`config.mk`:
```
export PLATFORM = ihp-sg13g2
export DESIGN_NAME = multi_accum_looper
export DESIGN_NICKNAME = d
export VERILOG_FILES = /design/src/rtl/multi_accum_looper_pkg.sv /design/src/rtl/multi_accum_looper_odometer.sv /design/src/rtl/multi_accum_looper.sv
export SDC_FILE = /design/constraint.sdc
export NUM_CORES = 1
export LEC_CHECK = 0
export ABC_AREA = 1
export BUFFER_PORTS_ARGS = -buffer_cell sg13g2_buf_4
export CAP_MARGIN = 15
export CORE_UTILIZATION = 50
export CTS_BUF_LIST = sg13g2_buf_4 sg13g2_buf_8
export DETAILED_ROUTE_END_ITERATION = 7
export PLACE_DENSITY = 0.78
export RECOVER_POWER = 50
export SLEW_MARGIN = 25
export SYNTH_ARGS = -nofsm -noshare
export SYNTH_HDL_FRONTEND = slang
export SYNTH_SLANG_ARGS = --single-unit
```
`constraint.sdc`:
```
create_clock -name i_clk -period 4.65 [get_ports i_clk]
set_clock_uncertainty 0.05 [all_clocks]
set_input_delay 1.395 -clock i_clk [delete_from_list [all_inputs] [get_ports i_clk]]
set_output_delay 1.395 -clock i_clk [all_outputs]
set_load 0.02 [all_outputs]
```
`src/rtl/multi_accum_looper_pkg.sv`:
```
// rtl/multi_accum_looper_pkg.sv - shared widths, loop dimensions and looper FSM states
package TauCfg;
  localparam int DIM           = 2;
  localparam int WORK_BW       = 8;
  localparam int AOFS_FRAC_BW  = 4;
  localparam int AOFS_SHAMT_BW = 3;

  typedef enum logic [1:0] {
    ST_IDLE,
    ST_LOAD,
    ST_BCAST
  } looper_state_e;
endpackage

```
`src/rtl/multi_accum_looper_odometer.sv`:
```
// rtl/multi_accum_looper_odometer.sv - per-dimension step/compare/wrap, innermost dimension DIM-1
module accum_odometer
  import TauCfg::*;
#(
  parameter int DIM   = TauCfg::DIM,
  parameter int WBW   = TauCfg::WORK_BW,
  parameter int AF_BW = TauCfg::AOFS_FRAC_BW,
  parameter int AS_BW = TauCfg::AOFS_SHAMT_BW
) (
  input  logic [WBW-1:0]   aofs          [DIM],
  input  logic [AF_BW-1:0] agrid_frac    [DIM],
  input  logic [AS_BW-1:0] agrid_shamt   [DIM],
  input  logic [WBW-1:0]   agrid_last    [DIM],
  output logic [WBW-1:0]   aofs_nxt      [DIM],
  output logic             wrap_all
);
  always_comb begin
    logic           carry;
    logic [WBW-1:0] step;
    logic [WBW:0]   sum;
    carry = 1'b1;
    step  = '0;
    sum   = '0;
    for (int d = DIM - 1; d >= 0; d--) begin
      step        = WBW'(agrid_frac[d]) << agrid_shamt[d];
      sum         = {1'b0, aofs[d]} + {1'b0, step};
      aofs_nxt[d] = aofs[d];
      if (carry) begin
        // A zero step would never leave 0, so it is treated as a one-pass dimension.
        if (step != '0 && sum <= {1'b0, agrid_last[d]}) begin
          aofs_nxt[d] = sum[WBW-1:0];
          carry       = 1'b0;
        end else begin
          aofs_nxt[d] = '0;
        end
      end
    end
    wrap_all = carry;
  end
endmodule

```
`src/rtl/multi_accum_looper.sv`:
```
// rtl/multi_accum_looper.sv - iterates a multi-dimensional offset grid and broadcasts each tuple
module multi_accum_looper
  import TauCfg::*;
#(
  parameter int N_DST = 3,
  parameter int DIM   = TauCfg::DIM,
  parameter int WBW   = TauCfg::WORK_BW,
  parameter int AF_BW = TauCfg::AOFS_FRAC_BW,
  parameter int AS_BW = TauCfg::AOFS_SHAMT_BW
) (
  input  logic             i_clk,
  input  logic             i_rst,
  input  logic             src_rdy,
  output logic             src_ack,
  input  logic [WBW-1:0]   i_bofs        [DIM],
  input  logic [AF_BW-1:0] i_agrid_frac  [DIM],
  input  logic [AS_BW-1:0] i_agrid_shamt [DIM],
  input  logic [WBW-1:0]   i_agrid_last  [DIM],
  input  logic [WBW-1:0]   i_aboundary   [DIM],
  input  logic [WBW-1:0]   i_alocal_last [DIM],
  input  logic [N_DST-1:0] i_dst_en,
  output logic [N_DST-1:0] dst_rdy,
  input  logic [N_DST-1:0] dst_ack,
  output logic [WBW-1:0]   o_bofs        [DIM],
  output logic [WBW-1:0]   o_aofs        [DIM],
  output logic [WBW-1:0]   o_alast       [DIM],
  output logic             blkdone_dval
);
  looper_state_e  state;
  logic [N_DST-1:0] en_q;
  logic [N_DST-1:0] done;
  logic [WBW-1:0]   aofs     [DIM];
  logic [WBW-1:0]   aofs_nxt [DIM];
  logic             wrap_all;
  logic             tuple_done;
  logic             blk_last;

  accum_odometer #(
    .DIM   (DIM),
    .WBW   (WBW),
    .AF_BW (AF_BW),
    .AS_BW (AS_BW)
  ) u_odometer (
    .aofs        (aofs),
    .agrid_frac  (i_agrid_frac),
    .agrid_shamt (i_agrid_shamt),
    .agrid_last  (i_agrid_last),
    .aofs_nxt    (aofs_nxt),
    .wrap_all    (wrap_all)
  );

  assign dst_rdy      = (state == ST_BCAST) ? (en_q & ~done) : '0;
  // With no destinations enabled the pending set is empty, so tuples retire one per cycle.
  assign tuple_done   = (state == ST_BCAST) && ((en_q & ~done & ~dst_ack) == '0);
  assign blk_last     = tuple_done && wrap_all;
  assign src_ack      = blk_last;
  assign blkdone_dval = blk_last;

  always_ff @(posedge i_clk) begin
    if (i_rst) begin
      state <= ST_IDLE;
      en_q  <= '0;
      done  <= '0;
      for (int d = 0; d < DIM; d++) aofs[d] <= '0;
    end else begin
      case (state)
        ST_IDLE: begin
          if (src_rdy) state <= ST_LOAD;
        end
        ST_LOAD: begin
          en_q  <= i_dst_en;
          done  <= '0;
          for (int d = 0; d < DIM; d++) aofs[d] <= '0;
          state <= ST_BCAST;
        end
        ST_BCAST: begin
          if (tuple_done) begin
            done <= '0;
            for (int d = 0; d < DIM; d++) aofs[d] <= aofs_nxt[d];
            if (wrap_all) state <= ST_IDLE;
          end else begin
            done <= done | (dst_rdy & dst_ack);
          end
        end
        default: state <= ST_IDLE;
      endcase
    end
  end

  always_comb begin
    logic [WBW:0] sum;
    sum = '0;
    for (int d = 0; d < DIM; d++) begin
      o_bofs[d] = i_bofs[d];
      o_aofs[d] = aofs[d];
      // The extra sum bit makes an overflowing span compare above any boundary.
      sum = {1'b0, aofs[d]} + {1'b0, i_alocal_last[d]};
      o_alast[d] = (sum > {1'b0, i_aboundary[d]}) ? i_aboundary[d] : sum[WBW-1:0];
    end
  end
endmodule

```
==> results.sh, run 1 <==
export IMPL_status="completed"
export IMPL_cts_root_buf="buf_4"
export IMPL_io_pin_count=140
export IMPL_cts_sinks=24
export IMPL_grt_pass1_vias=3705
export IMPL_required_ns=3.20
export IMPL_fin_crit_sh=0.997
export IMPL_gp_congestion=0.505
export IMPL_synth_top_area_frac=0.217
export IMPL_die_x_um=147
export IMPL_leakagePower_nw=295
export IMPL_wirelength_um=14900
export IMPL_ctsHoldBuffers=0
export IMPL_path_clk_slew_ns=0.05
export IMPL_hp_class="register to register"
export IMPL_setup_viol=0
export IMPL_clockBufferDepth=2
export IMPL_ys_flop_type="dfrbpq_1"
export IMPL_finalHoldViolCount=0
export IMPL_crit_type="primary input to output pin"
export IMPL_antenna_cells=0
export IMPL_vias_per_cell=5.46
export IMPL_tap_cells=0
export IMPL_drt_iter0_markers=241
export IMPL_fmaxAchievable_mhz=216
export IMPL_dp_hpwl_um=12000
export IMPL_grt_max_degree=9
export IMPL_yosysSeqAreaShare=0.188
export IMPL_final_nets=859
export IMPL_areaGrowthSynthToFinish_pct=36.1
export IMPL_gr_total_overflow=0
export IMPL_critical_path_peak_fanout=3
export IMPL_rr_worst_depth=35
export IMPL_max_cap_violations=0
export IMPL_fanout_violations=0
export IMPL_cts_tree="built"
export IMPL_numCtsBuffers=5
export IMPL_tightest_slew_ns=0.472
export IMPL_finalCoreUtilization=0.696
export IMPL_netlist_cell_type_count=32
export IMPL_post_route_drc_count=0
export IMPL_yosysTopAreaCell="nand2_1"
export IMPL_fp_dieArea_mm2=0.0215
export IMPL_synth_common_cells="187 x nand2_1, 77 x inv_1, 41 x nand3_1"
export IMPL_endpoint_kind="output pin"
export IMPL_wire_per_inst_um=19.4
export IMPL_whs_ns=0.211
export IMPL_crit_arrival_ns=3.19
export IMPL_grt_pass1_wl_um=22000
export IMPL_irDropWorstVdd_mv=1.57
export IMPL_tns_ns=0
export IMPL_slew_viol_final=0
export IMPL_ys_ff_latch=24
export IMPL_grt_use_total=0.0856
export IMPL_fp_dieH_um=147
export IMPL_synth_most_common_cell="nand2_1"
export IMPL_postSynthCellCount=603
export IMPL_vias=4203
export IMPL_drive_above_1_share=0.249
export IMPL_core_mm2=0.0122
export IMPL_io_buffers=107
export IMPL_initial_core_util=0.512
export IMPL_start_kind="primary input"
export IMPL_grt_setup_unrepaired="yes"
export IMPL_post_route_min_period_ns=4.64
export IMPL_core_rowCount=29
export IMPL_min_path_cells=1
export IMPL_drtAntennaViolNets=0
export IMPL_synth_avg_cell_area_um2=10.4
export IMPL_clock_latency_ns=0.19
export IMPL_slew_headroom=0.812
export IMPL_synthTopCellsByArea="nand2_1 22%, dfrbpq_1 19%, inv_1 6.7%"
export IMPL_p_per_area_mw_per_mm2=92.6
export IMPL_htree_num_levels=2
export IMPL_yosys_warnings=1
export IMPL_antenna_found_initial=0
export IMPL_first_pass_iters=7
export IMPL_synth_area_mm2=0.00625
-- cells in the final DEF, fill, tap and decap left out, types with 5 or more instances in the layout --
| cell | netlist | final |
|---|---|---|
| a21o_1 | 5 | 5 |
| a21oi_1 | 28 | 25 |
| and2_1 | 7 | 7 |
| buf_1 | 24 | 61 |
| buf_4 | 2 | 94 |
| buf_8 | 2 | 13 |
| dfrbpq_1 | 24 | 24 |
| inv_1 | 77 | 76 |
| nand2_1 | 187 | 154 |
| nand2_2 | 6 | 39 |
| nand2b_1 | 21 | 21 |
| nand3_1 | 41 | 41 |
| nand3b_1 | 6 | 6 |
| nand4_1 | 13 | 13 |
| nor2_1 | 26 | 24 |
| nor2_2 | 12 | 14 |
| nor2b_2 | 18 | 18 |
| nor3_1 | 10 | 10 |
| nor4_1 | 5 | 5 |
| o21ai_1 | 32 | 32 |
| tiehi | 1 | 24 |
| xnor2_1 | 21 | 21 |
| xor2_1 | 19 | 19 |
-- cells by family after synthesis --
kind of cell,count (synthesis),share of synthesized area
AOI/OAI and AO/OA,70,0.107
xor gates and xnor gates,40,0.0930
buffers and inverters,110,0.126
DFF,24,0.188
other,1,0.00116
and+or+nand+nor,358,0.485
-- layer usage --
metal   up-vias  global-route usage  share of wire  routed length [um]
Metal5        -                   0              0                   0
Metal4        0             0.00150          0.054                 805
Metal3      144               0.126           0.41                6080
Metal2     1843               0.227           0.54                8020
Metal1     2216                   -              -                   -
-- final cells by class --
| class | instances | area [um2] |
|---|---|---|
| Tie cell | 24 | 174 |
| Timing Repair Buffer | 168 | 2160 |
| Sequential cell | 24 | 1180 |
| Clock buffer | 5 | 72.6 |
| Inverter | 81 | 495 |
| Multi-Input combinational cell | 468 | 4420 |
| Fill cell | 634 | 3710 |
-- critical path, stage by stage --
cell and delay [ns]:
buf_4 0.07, inv_1 0.03, o21ai_1 0.14, nand3_1 0.18, buf_1 0.12, xnor2_1 0.11
xnor2_1 0.16, nand2_1 0.14, nand2b_1 0.07, nand2_1 0.06, nand2_1 0.04, a21oi_1 0.07
a21oi_1 0.08, nand2_1 0.06, nand2_1 0.05, nand2_2 0.07, nand2_2 0.05, nand2b_1 0.07
a21oi_2 0.11, buf_4 0.13
-- flip-flops by register name (all words and copies together), names as in the netlist --
name	count
done	3
en_q	3
o_aofs	16
state	2
-- per-stage QoR --
stage	area (um2)	power, mW	std cells	setup slack [ns]
after detailed placement	7740	0.645	714	-0.0368
after global routing	8500	0.834	770	-0.130
after CTS	7840	0.731	721	0.0183
after floorplan	6410	0.528	626	0.258
after global placement	7740	0.636	714	0.0998
final	8500	0.787	770	0.0118
-- final timing paths --
path,start,end,slack [ns]
hold / removal,state[1]$_SDFFE_PP0P_,state[0]$_SDFFE_PP0P_,0.21
setup / recovery,i_agrid_frac[1],src_ack,0.01
setup reg to reg,o_aofs[0]$_SDFFE_PP0P_,o_aofs[1]$_SDFFE_PP0P_,1.50
hold reg to reg,state[1]$_SDFFE_PP0P_,state[0]$_SDFFE_PP0P_,0.21
-- power breakdown --
part | switching [mW] | internal (mW) | total (mW)
combinational | 0.202 | 0.200 | 0.402
sequential | 0.00892 | 0.293 | 0.302
clock | 0.0428 | 0.0397 | 0.0826
total | 0.254 | 0.533 | 0.787
-- repair_timing --
action | CTS | global route
endpoints found under the setup margin | 7 | 16
pin swaps | 0 | 25
setup buffers | 2 | 49
gates cloned | 0 | 0
gates resized for setup | 0 | 57
Power figures use the tool's default switching activity.
==> run 2, diff against run 1 <==
Settings changed: CORE_UTILIZATION 50 to 54, PLACE_DENSITY 0.78 to 0.84, RECOVER_POWER 50 to 100.
==> results.sh, run 2 (synthesis gave the netlist of run 1 again) <==
export IMPL_endpoint_kind="output pin"
export IMPL_max_cap_violations=0
export IMPL_crit_arrival_ns=3.18
export IMPL_setup_viol=0
export IMPL_p_per_area_mw_per_mm2=93.8
export IMPL_htree_num_levels=2
export IMPL_initial_core_util=0.551
export IMPL_grt_setup_unrepaired="yes"
export IMPL_dp_hpwl_um=11900
export IMPL_clock_latency_ns=0.19
export IMPL_path_common_cell="nand2_1"
export IMPL_crit_buf_inv=3
export IMPL_die_x_um=143
export IMPL_path_clk_slew_ns=0.05
export IMPL_slew_headroom=0.807
export IMPL_grt_pass1_vias=3693
export IMPL_wl_metal2_um=8090
export IMPL_pre_cts_slack_ns=-0.104
export IMPL_slew_viol_final=0
export IMPL_tightest_slew_ns=0.484
export IMPL_r2r_end="o_aofs[9]$_SDFFE_PP0P_"
export IMPL_gp_congestion=0.503
export IMPL_required_ns=3.20
export IMPL_grt_max_degree=9
export IMPL_crit_type="primary input to output pin"
export IMPL_fp_dieArea_mm2=0.0203
export IMPL_areaGrowthSynthToFinish_pct=35.8
export IMPL_rrSetupSlack_ns=2.44
export IMPL_drive_above_1_share=0.265
export IMPL_leakagePower_nw=242
export IMPL_status="completed"
export IMPL_largest_reg_flops=16
export IMPL_stdcell_count=752
export IMPL_cts_tree="built"
export IMPL_layout_commonest_cell="nand2_1"
export IMPL_final_cell_mix="153 x nand2_1, 94 x buf_4, 76 x inv_1"
export IMPL_cpMaxStageDelayCell="o21ai_1"
export IMPL_irDropWorstVdd_mv=2.38
export IMPL_fillers=565
export IMPL_wire_per_inst_um=19.2
export IMPL_drtAntennaViolNets=0
export IMPL_min_path_cells=1
export IMPL_post_route_drc_count=0
export IMPL_whs_ns=0.212
export IMPL_wl_metal4_um=684
export IMPL_antenna_cells=0
export IMPL_vias=4021
export IMPL_antenna_found_initial=0
export IMPL_critical_path_peak_fanout=5
export IMPL_clockBufferDepth=2
export IMPL_hp_class="register to register"
export IMPL_grt_use_total=0.0876
export IMPL_core_mm2=0.0113
export IMPL_setup_slack_ns=0.0251
export IMPL_first_pass_iters=5
export IMPL_start_kind="primary input"
export IMPL_numCtsBuffers=5
export IMPL_core_rowCount=28
export IMPL_rr_worst_depth=17
export IMPL_min_to="state[0]$_SDFFE_PP0P_"
export IMPL_wl_metal3_um=5630
export IMPL_crit_family="simple AND/OR/NAND/NOR gates"
export IMPL_finalHoldViolCount=0
export IMPL_vias_per_cell=5.35
export IMPL_fmaxAchievable_mhz=216
export IMPL_grt_pass1_wl_um=21200
export IMPL_wirelength_um=14400
export IMPL_fp_dieH_um=143
export IMPL_power_mw=0.795
export IMPL_cts_sinks=24
export IMPL_cts_root_buf="buf_4"
export IMPL_hp_start="state[1]$_SDFFE_PP0P_"
export IMPL_max_stage_delay_ns=0.16
export IMPL_fin_crit_sh=0.995
export IMPL_tap_cells=0
export IMPL_io_buffers=107
export IMPL_gr_total_overflow=0
export IMPL_drt_iter0_markers=274
export IMPL_place_inst=712
export IMPL_worstPathCellList="buf_16 > xnor2_1 > o21ai_1 > nand2_1 > o21ai_1 > nand2_1 > o21ai_1 > nand2_1 > o21ai_1 > nand2_1 > o21ai_1 > xnor2_1 > nand2_1 > nand3b_1 > nand2_1 > nand2_2 > nand3_1 > buf_4 > nand2_2 > nand2_2 > buf_8"
export IMPL_io_pin_count=140
export IMPL_fanout_violations=0
export IMPL_reg2reg_from="o_aofs[9]$_SDFFE_PP0P_"
export IMPL_finalCoreUtilization=0.748
export IMPL_post_route_min_period_ns=4.62
export IMPL_final_nets=841
==> run 2: final cells by class <==
class,instances,area [um2],area share
Clock buffer,5,72.6,0.00856
Inverter,81,499,0.0588
Multi-Input combinational cell,468,4430,0.522
Sequential cell,24,1180,0.139
Tie cell,24,174,0.0205
Timing Repair Buffer,150,2130,0.251
==> run 2: stage by stage <==
| step | setup TNS [ns] | cell area [um2] |
|---|---|---|
| floorplan | 0 | 6410 |
| global placement | 0 | 7730 |
| detailed placement | -0.660 | 7730 |
| CTS | 0 | 7830 |
| global route | -1.27 | 8480 |
| finish | 0 | 8480 |
==> run 2: power by group <==
part	internal, mW	total (mW)	switching [mW]
clock network	0.0396	0.0803	0.0406
registers	0.294	0.303	0.00917
logic	0.207	0.412	0.205
total	0.540	0.795	0.255
==> run 2: worst max path at each step <==
stage / from / to / slack [ns] / cells after the start
after floorplan: i_agrid_shamt[1] / src_ack / 0.26 / 19
after global placement: i_alocal_last[9] / o_alast[14] / 0.09 / 21
after detailed placement: i_alocal_last[9] / o_alast[11] / -0.10 / 20
after CTS: i_agrid_shamt[2] / blkdone_dval / 0.005 / 19
after global routing: i_alocal_last[9] / o_alast[8] / -0.16 / 21
final: i_alocal_last[9] / o_alast[12] / 0.03 / 21
==> run 2: per-layer routing <==
layer,share of wire,up-vias,global-route usage
Metal4,0.047,0,0
Metal1,-,2172,-
Metal2,0.56,1726,0.235
Metal3,0.39,123,0.128
Metal5,0,-,0
==> run 2: what timing repair did <==
item                                   in CTS  in global routing
endpoints found under the hold margin       0                  0
hold buffers                                0                  0
setup endpoints to repair                   7                 16
gates cloned                                0                  0
resized for setup                           1                 65
setup buffers                               2                 33
pin swaps                                   1                 31
==> run 3, diff against run 2 <==
Settings changed: SETUP_SLACK_MARGIN from default to 0.15.
==> results.sh, run 3 (synthesis gave the netlist of run 1 again) <==
export IMPL_status="completed"
export IMPL_leakagePower_nw=229
export IMPL_fp_dieH_um=143
export IMPL_ctsHoldBuffers=0
export IMPL_fp_dieArea_mm2=0.0203
export IMPL_htree_num_levels=2
export IMPL_clock_latency_ns=0.19
export IMPL_antenna_found_initial=0
export IMPL_path_clk_slew_ns=0.05
export IMPL_grt_use_total=0.0966
export IMPL_core_rowCount=28
export IMPL_max_cap_violations=0
export IMPL_finalHoldViolCount=0
export IMPL_fin_area_mm2=0.00879
export IMPL_dp_hpwl_um=11900
export IMPL_rr_worst_depth=41
export IMPL_r2r_end="o_aofs[13]$_SDFFE_PP0P_"
export IMPL_first_pass_iters=4
export IMPL_vias=4214
export IMPL_grt_pass1_vias=3926
export IMPL_hp_class="register to register"
export IMPL_endpoint_kind="register"
export IMPL_post_route_drc_count=0
export IMPL_fanout_violations=0
export IMPL_start_kind="primary input"
export IMPL_place_area_mm2=0.00773
export IMPL_wire_per_inst_um=20.0
export IMPL_cts_tree="built"
export IMPL_tightest_slew_ns=0.488
export IMPL_setup_slack_ns=0.0292
export IMPL_reg2reg_from="o_aofs[0]$_SDFFE_PP0P_"
export IMPL_cts_sinks=24
export IMPL_fmaxAchievable_mhz=216
export IMPL_slew_headroom=0.806
export IMPL_gr_total_overflow=0
export IMPL_largest_reg_flops=16
export IMPL_whs_ns=0.211
export IMPL_final_cell_mix="142 x nand2_1, 87 x buf_4, 75 x inv_1"
export IMPL_tap_cells=0
export IMPL_min_path_cells=1
export IMPL_io_buffers=107
export IMPL_cts_root_buf="buf_4"
export IMPL_min_to="state[0]$_SDFFE_PP0P_"
export IMPL_fin_crit_sh=0.994
export IMPL_antenna_cells=0
export IMPL_initial_core_util=0.551
export IMPL_drt_iter0_markers=229
export IMPL_stdcell_count=782
export IMPL_core_mm2=0.0113
export IMPL_crit_arrival_ns=4.64
export IMPL_grt_pass1_wl_um=23200
export IMPL_required_ns=4.67
export IMPL_gp_congestion=0.503
export IMPL_vias_per_cell=5.39
export IMPL_die_x_um=143
export IMPL_grt_setup_unrepaired="yes"
export IMPL_irDropWorstVdd_mv=1.09
export IMPL_clockBufferDepth=2
export IMPL_areaGrowthSynthToFinish_pct=40.7
export IMPL_hp_start="state[1]$_SDFFE_PP0P_"
export IMPL_io_pin_count=140
export IMPL_tns_ns=0
export IMPL_rrSetupSlack_ns=1.27
export IMPL_grt_max_degree=9
export IMPL_drtAntennaViolNets=0
export IMPL_numCtsBuffers=5
export IMPL_post_route_min_period_ns=4.62
export IMPL_layout_commonest_cell="nand2_1"
export IMPL_final_nets=871
export IMPL_place_inst=712
export IMPL_setup_viol=0
export IMPL_critical_path_peak_fanout=8
export IMPL_slew_viol_final=0
export IMPL_crit_type="primary input to register"
export IMPL_pre_cts_slack_ns=-0.104
export IMPL_wirelength_um=15600
export IMPL_path_common_cell="buf_1"
export IMPL_p_per_area_mw_per_mm2=94.3
export IMPL_drive_above_1_share=0.277
export IMPL_max_stage_delay_ns=0.15
export IMPL_cpMaxStageDelayCell="nand3_1"
[run 3: worst max-delay path, delay by kind of cell]
kind | cells | cell delay [ns]
simple gates | 13 | 0.98
compound gates | 2 | 0.17
buf+inv | 29 | 1.98
xor+xnor | 1 | 0.12
[run 3: cell type report]
| class | instances | area (um2) |
|---|---|---|
| multi-input combinational | 468 | 4480 |
| tie | 24 | 174 |
| sequential | 24 | 1180 |
| clock buffer | 5 | 72.6 |
| timing repair buffer | 180 | 2380 |
| fill | 536 | 2540 |
| inverter | 81 | 504 |
[run 3: through the flow]
step	power (mW)	util
2_1_floorplan	0.528	-
3_3_place_gp	0.633	0.682
3_5_place_dp	0.643	0.682
4_1_cts	0.776	0.735
5_1_grt	0.875	0.775
6_report	0.829	0.775
[run 3: report_power, final]
part           switching [mW]  internal [mW]  total, mW
sequential            0.00894          0.293      0.302
clock                  0.0434         0.0397     0.0831
combinational           0.218          0.225      0.443
total                   0.270          0.558      0.829
[run 3: worst max path at each step]
stage	from	end	slack (ns)	depth (start not counted)
after global placement	i_alocal_last[9]	o_alast[14]	0.09	21
final	i_agrid_shamt[1]	o_aofs[13]$_SDFFE_PP0P_	0.03	45
after CTS	i_alocal_last[9]	o_alast[11]	0.13	21
after floorplan	i_agrid_shamt[1]	src_ack	0.26	19
after detailed placement	i_alocal_last[9]	o_alast[11]	-0.10	20
after global routing	i_agrid_frac[0]	o_aofs[13]$_SDFFE_PP0P_	-0.22	44
[run 3: layer usage]
metal,track usage,share of wire,wire (um),vias to the layer above
Metal1,-,-,-,2236
Metal2,0.264,0.57,8870,1817
Metal3,0.135,0.38,5860,161
Metal4,0.00346,0.056,874,0
Metal5,0,0,0,-
[run 3: what timing repair did]
item                       4_1_cts  5_1_grt
pin swaps                       21       27
resized for setup               33       60
setup buffers                   43       22
gates cloned                     0        0
setup endpoints to repair       16       25
